**config.mk**
```make
export PLATFORM = ihp-sg13g2
export DESIGN_NAME = arb_req_mux
export DESIGN_NICKNAME = d
export VERILOG_FILES = /design/src/rtl/arb_req_mux.sv
export SDC_FILE = /design/constraint.sdc
export NUM_CORES = 1
export LEC_CHECK = 0
export CORE_ASPECT_RATIO = 0.5
export CORE_MARGIN = 24
export CORE_UTILIZATION = 56
export DETAILED_ROUTE_END_ITERATION = 12
export DONT_BUFFER_PORTS = 1
export GPL_ROUTABILITY_DRIVEN = 0
export GPL_TIMING_DRIVEN = 1
export PLACE_DENSITY = 0.76
export SLEW_MARGIN = 20
export SYNTH_ARGS = -nofsm -noshare
export SYNTH_HDL_FRONTEND = slang
export SYNTH_SLANG_ARGS = --single-unit
```
**constraint.sdc**
```tcl
create_clock -name clk -period 1.5 [get_ports clk]
set_input_delay 0.075 -clock clk [delete_from_list [all_inputs] [get_ports clk]]
set_output_delay 0.075 -clock clk [all_outputs]
set_load 0.005 [all_outputs]
```
**src/rtl/arb_req_mux.sv**
```systemverilog
// arb_req_mux: four per-port FWFT FIFOs feeding a registered output stream, popped by a one-hot arbiter grant.
// Optional ARB_REQ_MUX_GRANT_CHK_EN rejects illegal grants and raises a sticky o_err.
module arb_req_mux #(
  parameter int DW = 8,
  parameter int DEPTH = 4
) (
  input  logic                             clk,
  input  logic                             areset,
  input  logic [4*DW-1:0]                  i_data,
  input  logic [3:0]                       i_valid,
  output logic [3:0]                       o_ready,
  output logic [3:0]                       o_req,
  input  logic [3:0]                       i_grant,
  output logic [DW-1:0]                    o_data,
  output logic [1:0]                       o_src,
  output logic                             o_valid,
  input  logic                             i_ready,
  output logic [4*($clog2(DEPTH)+1)-1:0]   o_level
`ifdef ARB_REQ_MUX_GRANT_CHK_EN
  , output logic                           o_err
`endif
);
  localparam int AW = $clog2(DEPTH);
  localparam int LW = AW + 1;
  logic [DW-1:0] mem [4][DEPTH];
  logic [AW-1:0] wptr [4];
  logic [AW-1:0] rptr [4];
  logic [LW-1:0] level [4];
  logic [3:0] push, pop;
  logic [1:0] sel;
  logic slot_free;
  always_comb begin
    slot_free = !o_valid || i_ready;
    o_ready = '0;
    o_req = '0;
    push = '0;
    o_level = '0;
    for (int p = 0; p < 4; p++) begin
      o_ready[p] = level[p] != LW'(DEPTH);
      o_req[p] = (level[p] != '0) && slot_free;
      push[p] = i_valid[p] && o_ready[p];
      o_level[p*LW +: LW] = level[p];
    end
  end
`ifdef ARB_REQ_MUX_GRANT_CHK_EN
  logic legal, illegal;
  always_comb begin
    legal = (i_grant != 4'd0) && ((i_grant & (i_grant - 4'd1)) == 4'd0) && ((i_grant & ~o_req) == 4'd0);
    illegal = (i_grant != 4'd0) && !legal;
    pop = legal ? i_grant : 4'd0;
  end
  always_ff @(posedge clk or posedge areset)
    if (areset) o_err <= 1'b0;
    else if (illegal) o_err <= 1'b1;
`else
  logic [3:0] hit;
  always_comb begin
    hit = i_grant & o_req;
    pop = hit & (~hit + 4'd1);
  end
`endif
  always_comb sel = pop[3] ? 2'd3 : pop[2] ? 2'd2 : pop[1] ? 2'd1 : 2'd0;
  always_ff @(posedge clk)
    for (int p = 0; p < 4; p++)
      if (push[p]) mem[p][wptr[p]] <= i_data[p*DW +: DW];
  always_ff @(posedge clk or posedge areset)
    if (areset) begin
      for (int p = 0; p < 4; p++) begin
        wptr[p] <= '0;
        rptr[p] <= '0;
        level[p] <= '0;
      end
    end else begin
      for (int p = 0; p < 4; p++) begin
        if (push[p]) wptr[p] <= wptr[p] + AW'(1);
        if (pop[p]) rptr[p] <= rptr[p] + AW'(1);
        level[p] <= level[p] + LW'(push[p]) - LW'(pop[p]);
      end
    end
  always_ff @(posedge clk or posedge areset)
    if (areset) begin
      o_valid <= 1'b0;
      o_data <= '0;
      o_src <= '0;
    end else if (pop != 4'd0) begin
      o_valid <= 1'b1;
      o_data <= mem[sel][rptr[sel]];
      o_src <= sel;
    end else if (i_ready) begin
      o_valid <= 1'b0;
    end
endmodule

```
==> results of run 1 <==
power by group:
group          switching (mW)  internal, mW
Sequential              0.994          9.20
Combinational            3.41          4.02
Clock                    1.51          3.18
registers in the layout, summed over array words and instances, names as in the netlist:
| signal | cells |
|---|---|
| o_src | 2 |
| o_level | 12 |
| wptr | 8 |
| rptr | 8 |
| o_data | 8 |
| o_valid | 1 |
| mem | 128 |
placed cells by master, fill, tap and decap left out, types with 17 or more instances in the layout:
master and n:
buf_1 97, tiehi 128, nand3_1 32, xnor2_1 22, nand2_1 22, buf_2 34
nor2_1 18, buf_8 55, mux2_1 121, a221oi_1 17, nor3_2 29, dlygate4sd3_1 39
dfrbpq_1 164, inv_1 31, o21ai_1 39
metal layers:
metal   track usage  routed length, microns  part of all wire
Metal4     0.006075                    1771             0.054
Metal5            0                       1          0.000031
Metal2       0.2298                   16860              0.51
Metal3       0.1450                   14110              0.43
worst max-delay path, cell delays in order, from the launching register on:
cell and delay, ns:
dfrbpq_1 0.18, nor3_2 0.05, buf_1 0.08, nand3b_1 0.17, a221oi_1 0.21, buf_2 0.15
o21ai_1 0.08, buf_2 0.11, buf_2 0.10, buf_8 0.09, a221oi_1 0.17, nor3_2 0.09
nor3_2 0.16, nor4_2 0.06
cell type report:
class	count	area, sq um
clock inverter	7	38.10
clock buffer	49	1504
multi-input combinational	441	6312
timing repair buffer	208	2400
fill	917	5755
inverter	24	130.6
sequential	167	8187
tie	128	929.0
stage by stage:
step / setup TNS, ns / worst slack (ns) / cell area, sq um / util / instances
after floorplan: -0.5582 / -0.08930 / 15860 / - / 816
after global placement: -1.644 / -0.2512 / 16570 / 0.6560 / 889
after detailed placement: -1.823 / -0.2414 / 16570 / 0.6560 / 889
after CTS: -1.068 / -0.1423 / 19100 / 0.7563 / 1008
after global routing: -3.613 / -0.4122 / 19500 / 0.7721 / 1024
final: -2.471 / -0.3262 / 19500 / 0.7721 / 1024
logic make-up after synthesis:
kind of cell | share of synthesized area
multiplexers | 0.1885
buffers and inverters | 0.04561
flip-flops | 0.5499
other | 0.0004878
XOR/XNOR | 0.02732
AND/OR/NAND/NOR | 0.1328
AO/OA/AOI/OAI | 0.05537
final timing paths:
check,from,end,slack (ns),cells after the start
min in group asynchronous,areset,o_data[2]$_DFFE_PP0P_,0.40,2
max,o_level[10]$_DFF_PP0_,o_data[1]$_DFFE_PP0P_,-0.33,13
min,i_ready,o_valid$_DFFE_PP0P_,0.08,4
min reg2reg,rptr[4]$_DFFE_PP0P_,rptr[4]$_DFFE_PP0P_,0.28,1
max in group asynchronous,areset,o_level[2]$_DFF_PP0_,0.64,4
max reg2reg,o_level[10]$_DFF_PP0_,o_data[1]$_DFFE_PP0P_,-0.33,13
repair_timing:
action                                  in CTS  in global routing
endpoints found under the setup margin      12                 63
gates resized for setup                     29                 54
hold endpoints to repair                   153                  0
hold buffers                                39                  0
pin swaps                                   22                 37
setup buffers                               25                 20
==> metrics.yaml, run 1 <==
synth:
  synthCells: 689
  avgSynthCellArea_sq_um: 21.59
  yosysSeqAreaShare: 0.5499
  synth_seq_cells: 167
  yosysMostFrequentCell: "dfrbpq_1"
  yosys.area.top_type: "dfrbpq_1"
  synth.top_cell.area_share: 0.5499
  ys.flop_type: "dfrbpq_1"
  synth_area_leaders: "dfrbpq_1 (55%), mux2_1 (15%), mux4_1 (4.1%)"
  syn_area_sq_um: 14880
  synth.lib_cells_used.distinct: 35
  synth_common_cells: "dfrbpq_1 (167), mux2_1 (121), o21ai_1 (39), nor3_1 (33)"
  ys_warn_count: 1
outcome:
  status: "finished, violations left"
  violations: "max-fanout violations, negative setup slack"
floorplanning:
  die_x_microns: 278.5
  dieHeight_microns: 163.3
  coreArea_sq_um: 25260
  row_count: 29
  tap_cells: 0
  start_util: 0.5891
  io_pins: 74
  die-area_sq_um: 45470
critical_path:
  crit_path_start_kind: "register"
  path_max_fanout: 8
  critPathArrivalTime_ns: 2.07
  cp.required_ns: 1.75
  critPathKind: "reg2reg"
  cp-end-kind: "register"
sta:
  fin_crit_sh: 1.217
  worst_pin_slew_ns: 0.2346
  rsz0062_at_grt: "yes"
  hold_ws_ns: 0.08377
  drv_slew: 0
  hold_viol_final: 0
  setup_ws_ns: -0.3262
  drv_fanout: 1
  maxSlewHeadroom: 0.9064
  finalSetupViolations: 11
  finalClockSkew_ns: 0.009065
  max_freq_ghz: 0.5476
  period_minus_slack_ns: 1.826
final_layout:
  drive_gt1_frac: 0.1895
  nNetsFinal: 1062
  areaGrowthSynthToFinish_pct: 31.07
  insertedDiodeCount: 0
grt:
  grt_pass1_wl_microns: 48180
  grt_pass1_vias: 6613
  grt.total_usage: 0.09268
  antenna_found_initial: 0
  grt-ovfl-total: 0
  grt_max_degree: 17
pwr:
  power_density_nw_per_um2: 1144
  ir_worst_vdd_v: 0.02045
  power_mw: 22.30
  power.leakage_nw: 540.0
clocking:
  clk_latency_ns: 0.37
  cts_root_buffer: "buf_8"
  numCtsBuffers: 49
  cts.sinks: 167
  cts_htree_levels: 5
  cts_tree: "done"
  clk_path_buf_depth: 3
  path_clk_slew_ns: 0.03
route:
  drtIter0Drc: 476
  vias_per_cell: 6.336
  antenna_left: 0
  drtPass1Iterations: 5
  via_count: 6488
  routedWlPerCell_microns: 31.98
  drc: 0
  totalWireLength_microns: 32750
placement:
  dpl.hpwl_microns: 21950
  portBuffers: 0
hold_path:
  hp-class: "in2reg"
flow_run:
  drv_cap: 0
(Power assumes the default switching activity.)
==> run 2: changes to the inputs <==
--- a/config.mk
+++ b/config.mk
@@ -7,12 +7,12 @@
 export LEC_CHECK = 0
 export CORE_ASPECT_RATIO = 0.5
 export CORE_MARGIN = 24
-export CORE_UTILIZATION = 56
+export CORE_UTILIZATION = 50
 export DETAILED_ROUTE_END_ITERATION = 12
 export DONT_BUFFER_PORTS = 1
 export GPL_ROUTABILITY_DRIVEN = 0
 export GPL_TIMING_DRIVEN = 1
-export PLACE_DENSITY = 0.76
+export PLACE_DENSITY = 0.69
 export SLEW_MARGIN = 20
 export SYNTH_ARGS = -nofsm -noshare
 export SYNTH_HDL_FRONTEND = slang
==> metrics.yaml, run 2 (synthesis results as in run 1) <==
final_layout:
  final_common_cell: "dfrbpq_1"
  insertedDiodeCount: 0  # unchanged
  final_cell_mix: "dfrbpq_1 (161), tiehi (128), mux2_1 (121)"
  nNetsFinal: 1047  # -1.4%
  finalNonFillerCells: 1010  # -1.4%
  n_fill_cell: 1217  # +33%
  largest_register_ffs: 128  # unchanged
  seq_area_sq_um: 8192  # about the same
  multi_input_area_sq_um: 6272  # -0.63%
  areaGrowthSynthToFinish_pct: 30.07
  final_core_util: 0.6773  # -0.09483
  drive_gt1_frac: 0.1842  # -0.005295
pwr:
  comb_power_share: 0.322  # -0.011
  p_sw_frac: 0.2552  # -0.009866
  clkPwrFrac: 0.214  # +0.004
  power.leakage_nw: 748.8  # +39%
  internal-power_mw: 16.27  # -0.72%
  power_density_nw_per_um2: 1129  # -1.3%
  pwr-share-seq: 0.464  # +0.007
  p_sw_mw: 5.577  # -5.7%
  ir_worst_vdd_v: 0.03426  # +68%
clocking:
  cts_root_buffer: "buf_8"
  cts.sinks: 167  # unchanged
  path_clk_slew_ns: 0.03  # about the same
  cts_htree_levels: 5  # unchanged
  clk_path_buf_depth: 3  # unchanged
  numCtsBuffers: 49  # unchanged
  cts_tree: "done"
  clk_latency_ns: 0.37  # about the same
critical_path:
  critPathMostFrequentCell: "buf_2"
  cp-end-kind: "register"
  cp_cell_sequence: "or3_1, and2_2, a221oi_1, buf_2, o21ai_1, buf_2, buf_1, buf_2, a221oi_1, nor3_2, nor3_2, nor4_1"
  critPathKind: "reg2reg"
  crit_path_start_kind: "register"
  crit_slowest_cell: "a221oi_1"
  max_stage_delay_ns: 0.21  # about the same
  critPathArrivalTime_ns: 2.00  # -0.07 ns
  cp.required_ns: 1.74  # about the same
  path_max_fanout: 5  # -3
sta:
  rsz0062_at_grt: "yes"
  setup_ws_ns: -0.2560  # +0.07019 ns
  finalSetupViolations: 8  # -3
  drv_slew: 0  # unchanged
  drv_fanout: 1  # unchanged
  finalClockSkew_ns: 0.01011  # +0.001048 ns
  maxSlewHeadroom: 0.8987  # -0.007783
  fin_crit_sh: 1.171  # -0.04680
  period_minus_slack_ns: 1.756  # -0.07019 ns
  max_freq_ghz: 0.5695  # +4.0%
  hold_viol_final: 0  # unchanged
  worst_pin_slew_ns: 0.2541  # +0.01952 ns
  setup_tns_ns: -1.762  # +0.7088 ns
  hold_ws_ns: 0.06827  # -0.01550 ns
route:
  drc: 0  # unchanged
  routedWlPerCell_microns: 30.36  # -5.1%
  drtIter0Drc: 364  # -24%
  vias_per_cell: 6.104  # -3.7%
  drtPass1Iterations: 5  # unchanged
  totalWireLength_microns: 30670  # -6.4%
  via_count: 6165  # -5.0%
  antenna_left: 0  # unchanged
hold_path:
  hp-class: "in2reg"
grt:
  antenna_found_initial: 0  # unchanged
  grt-ovfl-total: 0  # unchanged
  grt_pass1_wl_microns: 46830  # -2.8%
  grt_max_degree: 17  # unchanged
  grt.total_usage: 0.08177  # -0.01091
  grt_pass1_vias: 6446  # -2.5%
flow_run:
  drv_cap: 0  # unchanged
outcome:
  violations: "max-fanout violations, negative setup slack"
  status: "finished, violations left"
floorplanning:
  dieHeight_microns: 170.0  # +4.1%
  start_util: 0.5207  # -0.06838
  die-area_sq_um: 49620  # +9.1%
  io_pins: 74  # unchanged
  die_x_microns: 292.0  # +4.8%
  tap_cells: 0  # unchanged
  coreArea_sq_um: 28570  # +13%
  row_count: 31  # +6.9%
placement:
  dpl.hpwl_microns: 21880  # -0.30%
  dp.cells: 887  # -0.22%
  portBuffers: 0  # unchanged
## run 2: per-stage QoR
step           power [mW]  cell area [sq um]  setup slack [ns]
6_report            21.85              19350           -0.2560
3_5_place_dp        16.51              16630           -0.2721
5_1_grt             22.89              19350           -0.3789
2_1_floorplan       14.52              15860          -0.08930
4_1_cts             21.64              19130           -0.1662
3_3_place_gp        16.33              16630           -0.2542
## run 2: timing repair
action	in CTS	in global routing
pin swaps	25	33
setup endpoints to repair	21	41
setup buffers	14	14
hold buffers	40	0
gates cloned	0	0
gates resized for setup	30	30
endpoints found under the hold margin	151	0
## run 2: cell type report
| class | instances | share of cell area |
|---|---|---|
| Timing Repair Buffer | 193 | 0.1178 |
| Inverter | 24 | 0.006750 |
| Tie cell | 128 | 0.04800 |
| Clock buffer | 50 | 0.07810 |
| Multi-Input combinational cell | 441 | 0.3241 |
| Sequential cell | 167 | 0.4233 |
| Clock inverter | 7 | 0.001969 |
## run 2: metal layers
layer | up-vias | routed length (microns) | GRT usage
Metal5 | - | 113 | 0
Metal4 | 10 | 1174 | 0.003523
Metal3 | 208 | 13930 | 0.1361
Metal2 | 2817 | 15450 | 0.1941
Metal1 | 3130 | - | -
## run 2: worst paths after layout
path	start	endpoint	slack [ns]	depth (start not counted)
max reg2reg	o_level[5]$_DFF_PP0_	o_data[0]$_DFFE_PP0P_	-0.26	12
min	i_grant[1]	o_level[3]$_DFF_PP0_	0.07	4
max	o_level[5]$_DFF_PP0_	o_data[0]$_DFFE_PP0P_	-0.26	12
max in group asynchronous	areset	o_data[0]$_DFFE_PP0P_	0.69	4
min reg2reg	rptr[4]$_DFFE_PP0P_	rptr[4]$_DFFE_PP0P_	0.28	1
min in group asynchronous	areset	wptr[7]$_DFFE_PP0P_	0.23	2
## run 2: critical path: cells and delay by family, from the launching register on
family / cells / cell delay, ns
DFF: 1 / 0.17
buffers and inverters: 4 / 0.45
AOI/OAI and AO/OA: 3 / 0.48
and+or+nand+nor: 5 / 0.53
## run 2: power groups by stage
stage / registers, mW / clock network (mW) / logic (mW)
5_1_grt: 10.4 / 4.92 / 7.62
3_5_place_dp: 10.2 / 0 / 6.31
4_1_cts: 10.2 / 4.70 / 6.78
3_3_place_gp: 10.1 / 0 / 6.18
2_1_floorplan: 9.81 / 0 / 4.71
6_report: 10.1 / 4.68 / 7.03
==> run 3: changes to the inputs <==
--- a/config.mk
+++ b/config.mk
@@ -5,14 +5,16 @@
 export SDC_FILE = /design/constraint.sdc
 export NUM_CORES = 1
 export LEC_CHECK = 0
+export CELL_PAD_IN_SITES_DETAIL_PLACEMENT = 1
+export CELL_PAD_IN_SITES_GLOBAL_PLACEMENT = 1
 export CORE_ASPECT_RATIO = 0.5
 export CORE_MARGIN = 24
-export CORE_UTILIZATION = 50
+export CORE_UTILIZATION = 47
 export DETAILED_ROUTE_END_ITERATION = 12
 export DONT_BUFFER_PORTS = 1
 export GPL_ROUTABILITY_DRIVEN = 0
 export GPL_TIMING_DRIVEN = 1
-export PLACE_DENSITY = 0.69
+export PLACE_DENSITY = 0.75
 export SLEW_MARGIN = 20
 export SYNTH_ARGS = -nofsm -noshare
 export SYNTH_HDL_FRONTEND = slang
==> metrics.yaml, run 3 (synthesis results as in run 1) <==
final_layout:
  areaGrowthSynthToFinish_pct: 33.73
  nNetsFinal: 1071  # +2.3%
  largest_register_ffs: 128  # unchanged
  final_cell_mix: "dfrbpq_1 (160), tiehi (128), mux2_1 (121)"
  final_core_util: 0.6540  # -0.02331
  n_fill_cell: 1731  # +42%
  final_common_cell: "dfrbpq_1"
  drive_gt1_frac: 0.1955  # +0.01139
  insertedDiodeCount: 0  # unchanged
sta:
  max_freq_ghz: 0.5261  # -7.6%
  period_minus_slack_ns: 1.901  # +0.1448 ns
  drv_slew: 0  # unchanged
  worst_pin_slew_ns: 0.2438  # -0.01031 ns
  maxSlewHeadroom: 0.9028  # +0.004110
  setup_ws_ns: -0.4009  # -0.1448 ns
  finalClockSkew_ns: 0.01101  # +0.0009006 ns
  fin_crit_sh: 1.267  # +0.09657
  rsz0062_at_grt: "yes"
  setup_tns_ns: -3.392  # -1.630 ns
  hold_viol_final: 0  # unchanged
  hold_ws_ns: 0.06576  # -0.002517 ns
  drv_fanout: 1  # unchanged
  finalSetupViolations: 14  # +6
clocking:
  cts_htree_levels: 5  # unchanged
  clk_path_buf_depth: 3  # unchanged
  cts.sinks: 167  # unchanged
  path_clk_slew_ns: 0.03  # about the same
  clk_latency_ns: 0.37  # about the same
  cts_tree: "done"
  numCtsBuffers: 49  # unchanged
  cts_root_buffer: "buf_8"
grt:
  antenna_found_initial: 0  # unchanged
  grt_pass1_wl_microns: 52980  # +13%
  grt.total_usage: 0.08872  # +0.006950
  grt_max_degree: 17  # unchanged
  grt_pass1_vias: 6940  # +7.7%
  grt-ovfl-total: 0  # unchanged
placement:
  dpl.hpwl_microns: 24330  # +11%
  portBuffers: 0  # unchanged
critical_path:
  crit_end: "o_data[1]$_DFFE_PP0P_"
  crit_family: "simple AND/OR/NAND/NOR gates"
  path_max_fanout: 7  # +2
  critPathArrivalTime_ns: 2.14  # +0.14 ns
  r2r_start: "o_valid$_DFFE_PP0P_"
  cp.required_ns: 1.74  # about the same
  cp-end-kind: "register"
  rr_worst_depth: 14  # +2
  rrSetupSlack_ns: -0.40  # -0.14 ns
  max_stage_delay_ns: 0.20  # about the same
  critPathKind: "reg2reg"
  r2r_end: "o_data[1]$_DFFE_PP0P_"
  setup.worst_path.start: "o_valid$_DFFE_PP0P_"
  crit_path_start_kind: "register"
  crit_slowest_cell: "dfrbpq_2"
  cp.depth: 14  # +2
  cp_num_buf_inv: 6  # +2
  cp_cell_sequence: "buf_1, nor2b_2, nor3_2, a221oi_1, buf_1, o21ai_1, buf_8, buf_1, buf_8, buf_8, a221oi_1, nor3_2, nor3_2, nor4_2"
route:
  drtPass1Iterations: 5  # unchanged
  via_count: 6624  # +7.4%
  metal2Wirelength_microns: 20650  # +34%
  drc: 0  # unchanged
  antenna_left: 0  # unchanged
  vias_per_cell: 6.412  # +5.1%
  drtIter0Drc: 340  # -6.6%
  maxUsedRoutingLayer: "Metal5"
  routedWlPerCell_microns: 36.57  # +20%
  wl_metal3_microns: 15590  # +12%
  wl_metal4_microns: 1480  # +26%
  totalWireLength_microns: 37780  # +23%
pwr:
  ir_worst_vdd_v: 0.02631  # -23%
  power_density_nw_per_um2: 1158  # +2.6%
  power.leakage_nw: 720.4  # -3.8%
flow_run:
  drv_cap: 0  # unchanged
hold_path:
  hp-class: "in2reg"
  worst_hold_startpoint: "i_ready"
floorplanning:
  io_pins: 74  # unchanged
  row_count: 32  # +3.2%
  die_x_microns: 299.6  # +2.6%
  die-area_sq_um: 52080  # +4.9%
  coreArea_sq_um: 30420  # +6.5%
  dieHeight_microns: 173.8  # +2.3%
  tap_cells: 0  # unchanged
  start_util: 0.4890  # -0.03167
outcome:
  violations: "max-fanout violations, negative setup slack"
  status: "finished, violations left"
run 3: routing by layer:
layer | up-vias | GRT usage
Metal1 | 3197 | -
Metal2 | 3242 | 0.2222
Metal3 | 181 | 0.1387
Metal4 | 4 | 0.002704
Metal5 | - | 0
run 3: area by class of cell:
cell class	count	area (sq um)	share of cell area
Tie cell	128	929.0	0.04669
Multi-Input combinational cell	441	6285	0.3159
Clock inverter	7	38.10	0.001915
Clock buffer	49	1504	0.07560
Inverter	24	130.6	0.006566
Timing Repair Buffer	217	2816	0.1415
Sequential cell	167	8194	0.4118
run 3: worst min path at each step:
stage / slack, ns / cells past startpoint / end
after global placement: 0.17 / 2 / mem[2][20]$_DFFE_PP_
after global routing: 0.06 / 3 / o_valid$_DFFE_PP0P_
after CTS: 0.03 / 4 / o_level[1]$_DFF_PP0_
final: 0.07 / 3 / o_valid$_DFFE_PP0P_
after floorplan: 0.17 / 2 / mem[2][16]$_DFFE_PP_
after detailed placement: 0.18 / 2 / mem[2][20]$_DFFE_PP_
run 3: power breakdown:
group / internal [mW] / switching, mW
Sequential: 9.21 / 1.05
Combinational: 4.35 / 3.72
Clock: 3.18 / 1.55
run 3: stage by stage:
| step | area [sq um] | cells | total power, mW | setup WS, ns |
|---|---|---|---|---|
| global placement | 16780 | 903 | 16.54 | -0.2838 |
| floorplan | 15860 | 816 | 14.52 | -0.08930 |
| CTS | 19310 | 1008 | 22.07 | -0.2117 |
| global route | 19900 | 1033 | 24.01 | -0.5415 |
| detailed placement | 16780 | 903 | 16.77 | -0.3286 |
| finish | 19900 | 1033 | 23.04 | -0.4009 |
run 3: timing repair:
action	CTS	global route
endpoints found under the hold margin	147	0
resized for setup	49	55
cloned	0	0
pin swaps	30	42
setup endpoints to repair	18	68
hold buffers	37	0
setup buffers	14	27
run 3: tightest hold or removal path, cell delays in order:
cell,delay [ns]
nand2b_2,0.09
buf_1,0.12
nand3_1,0.10
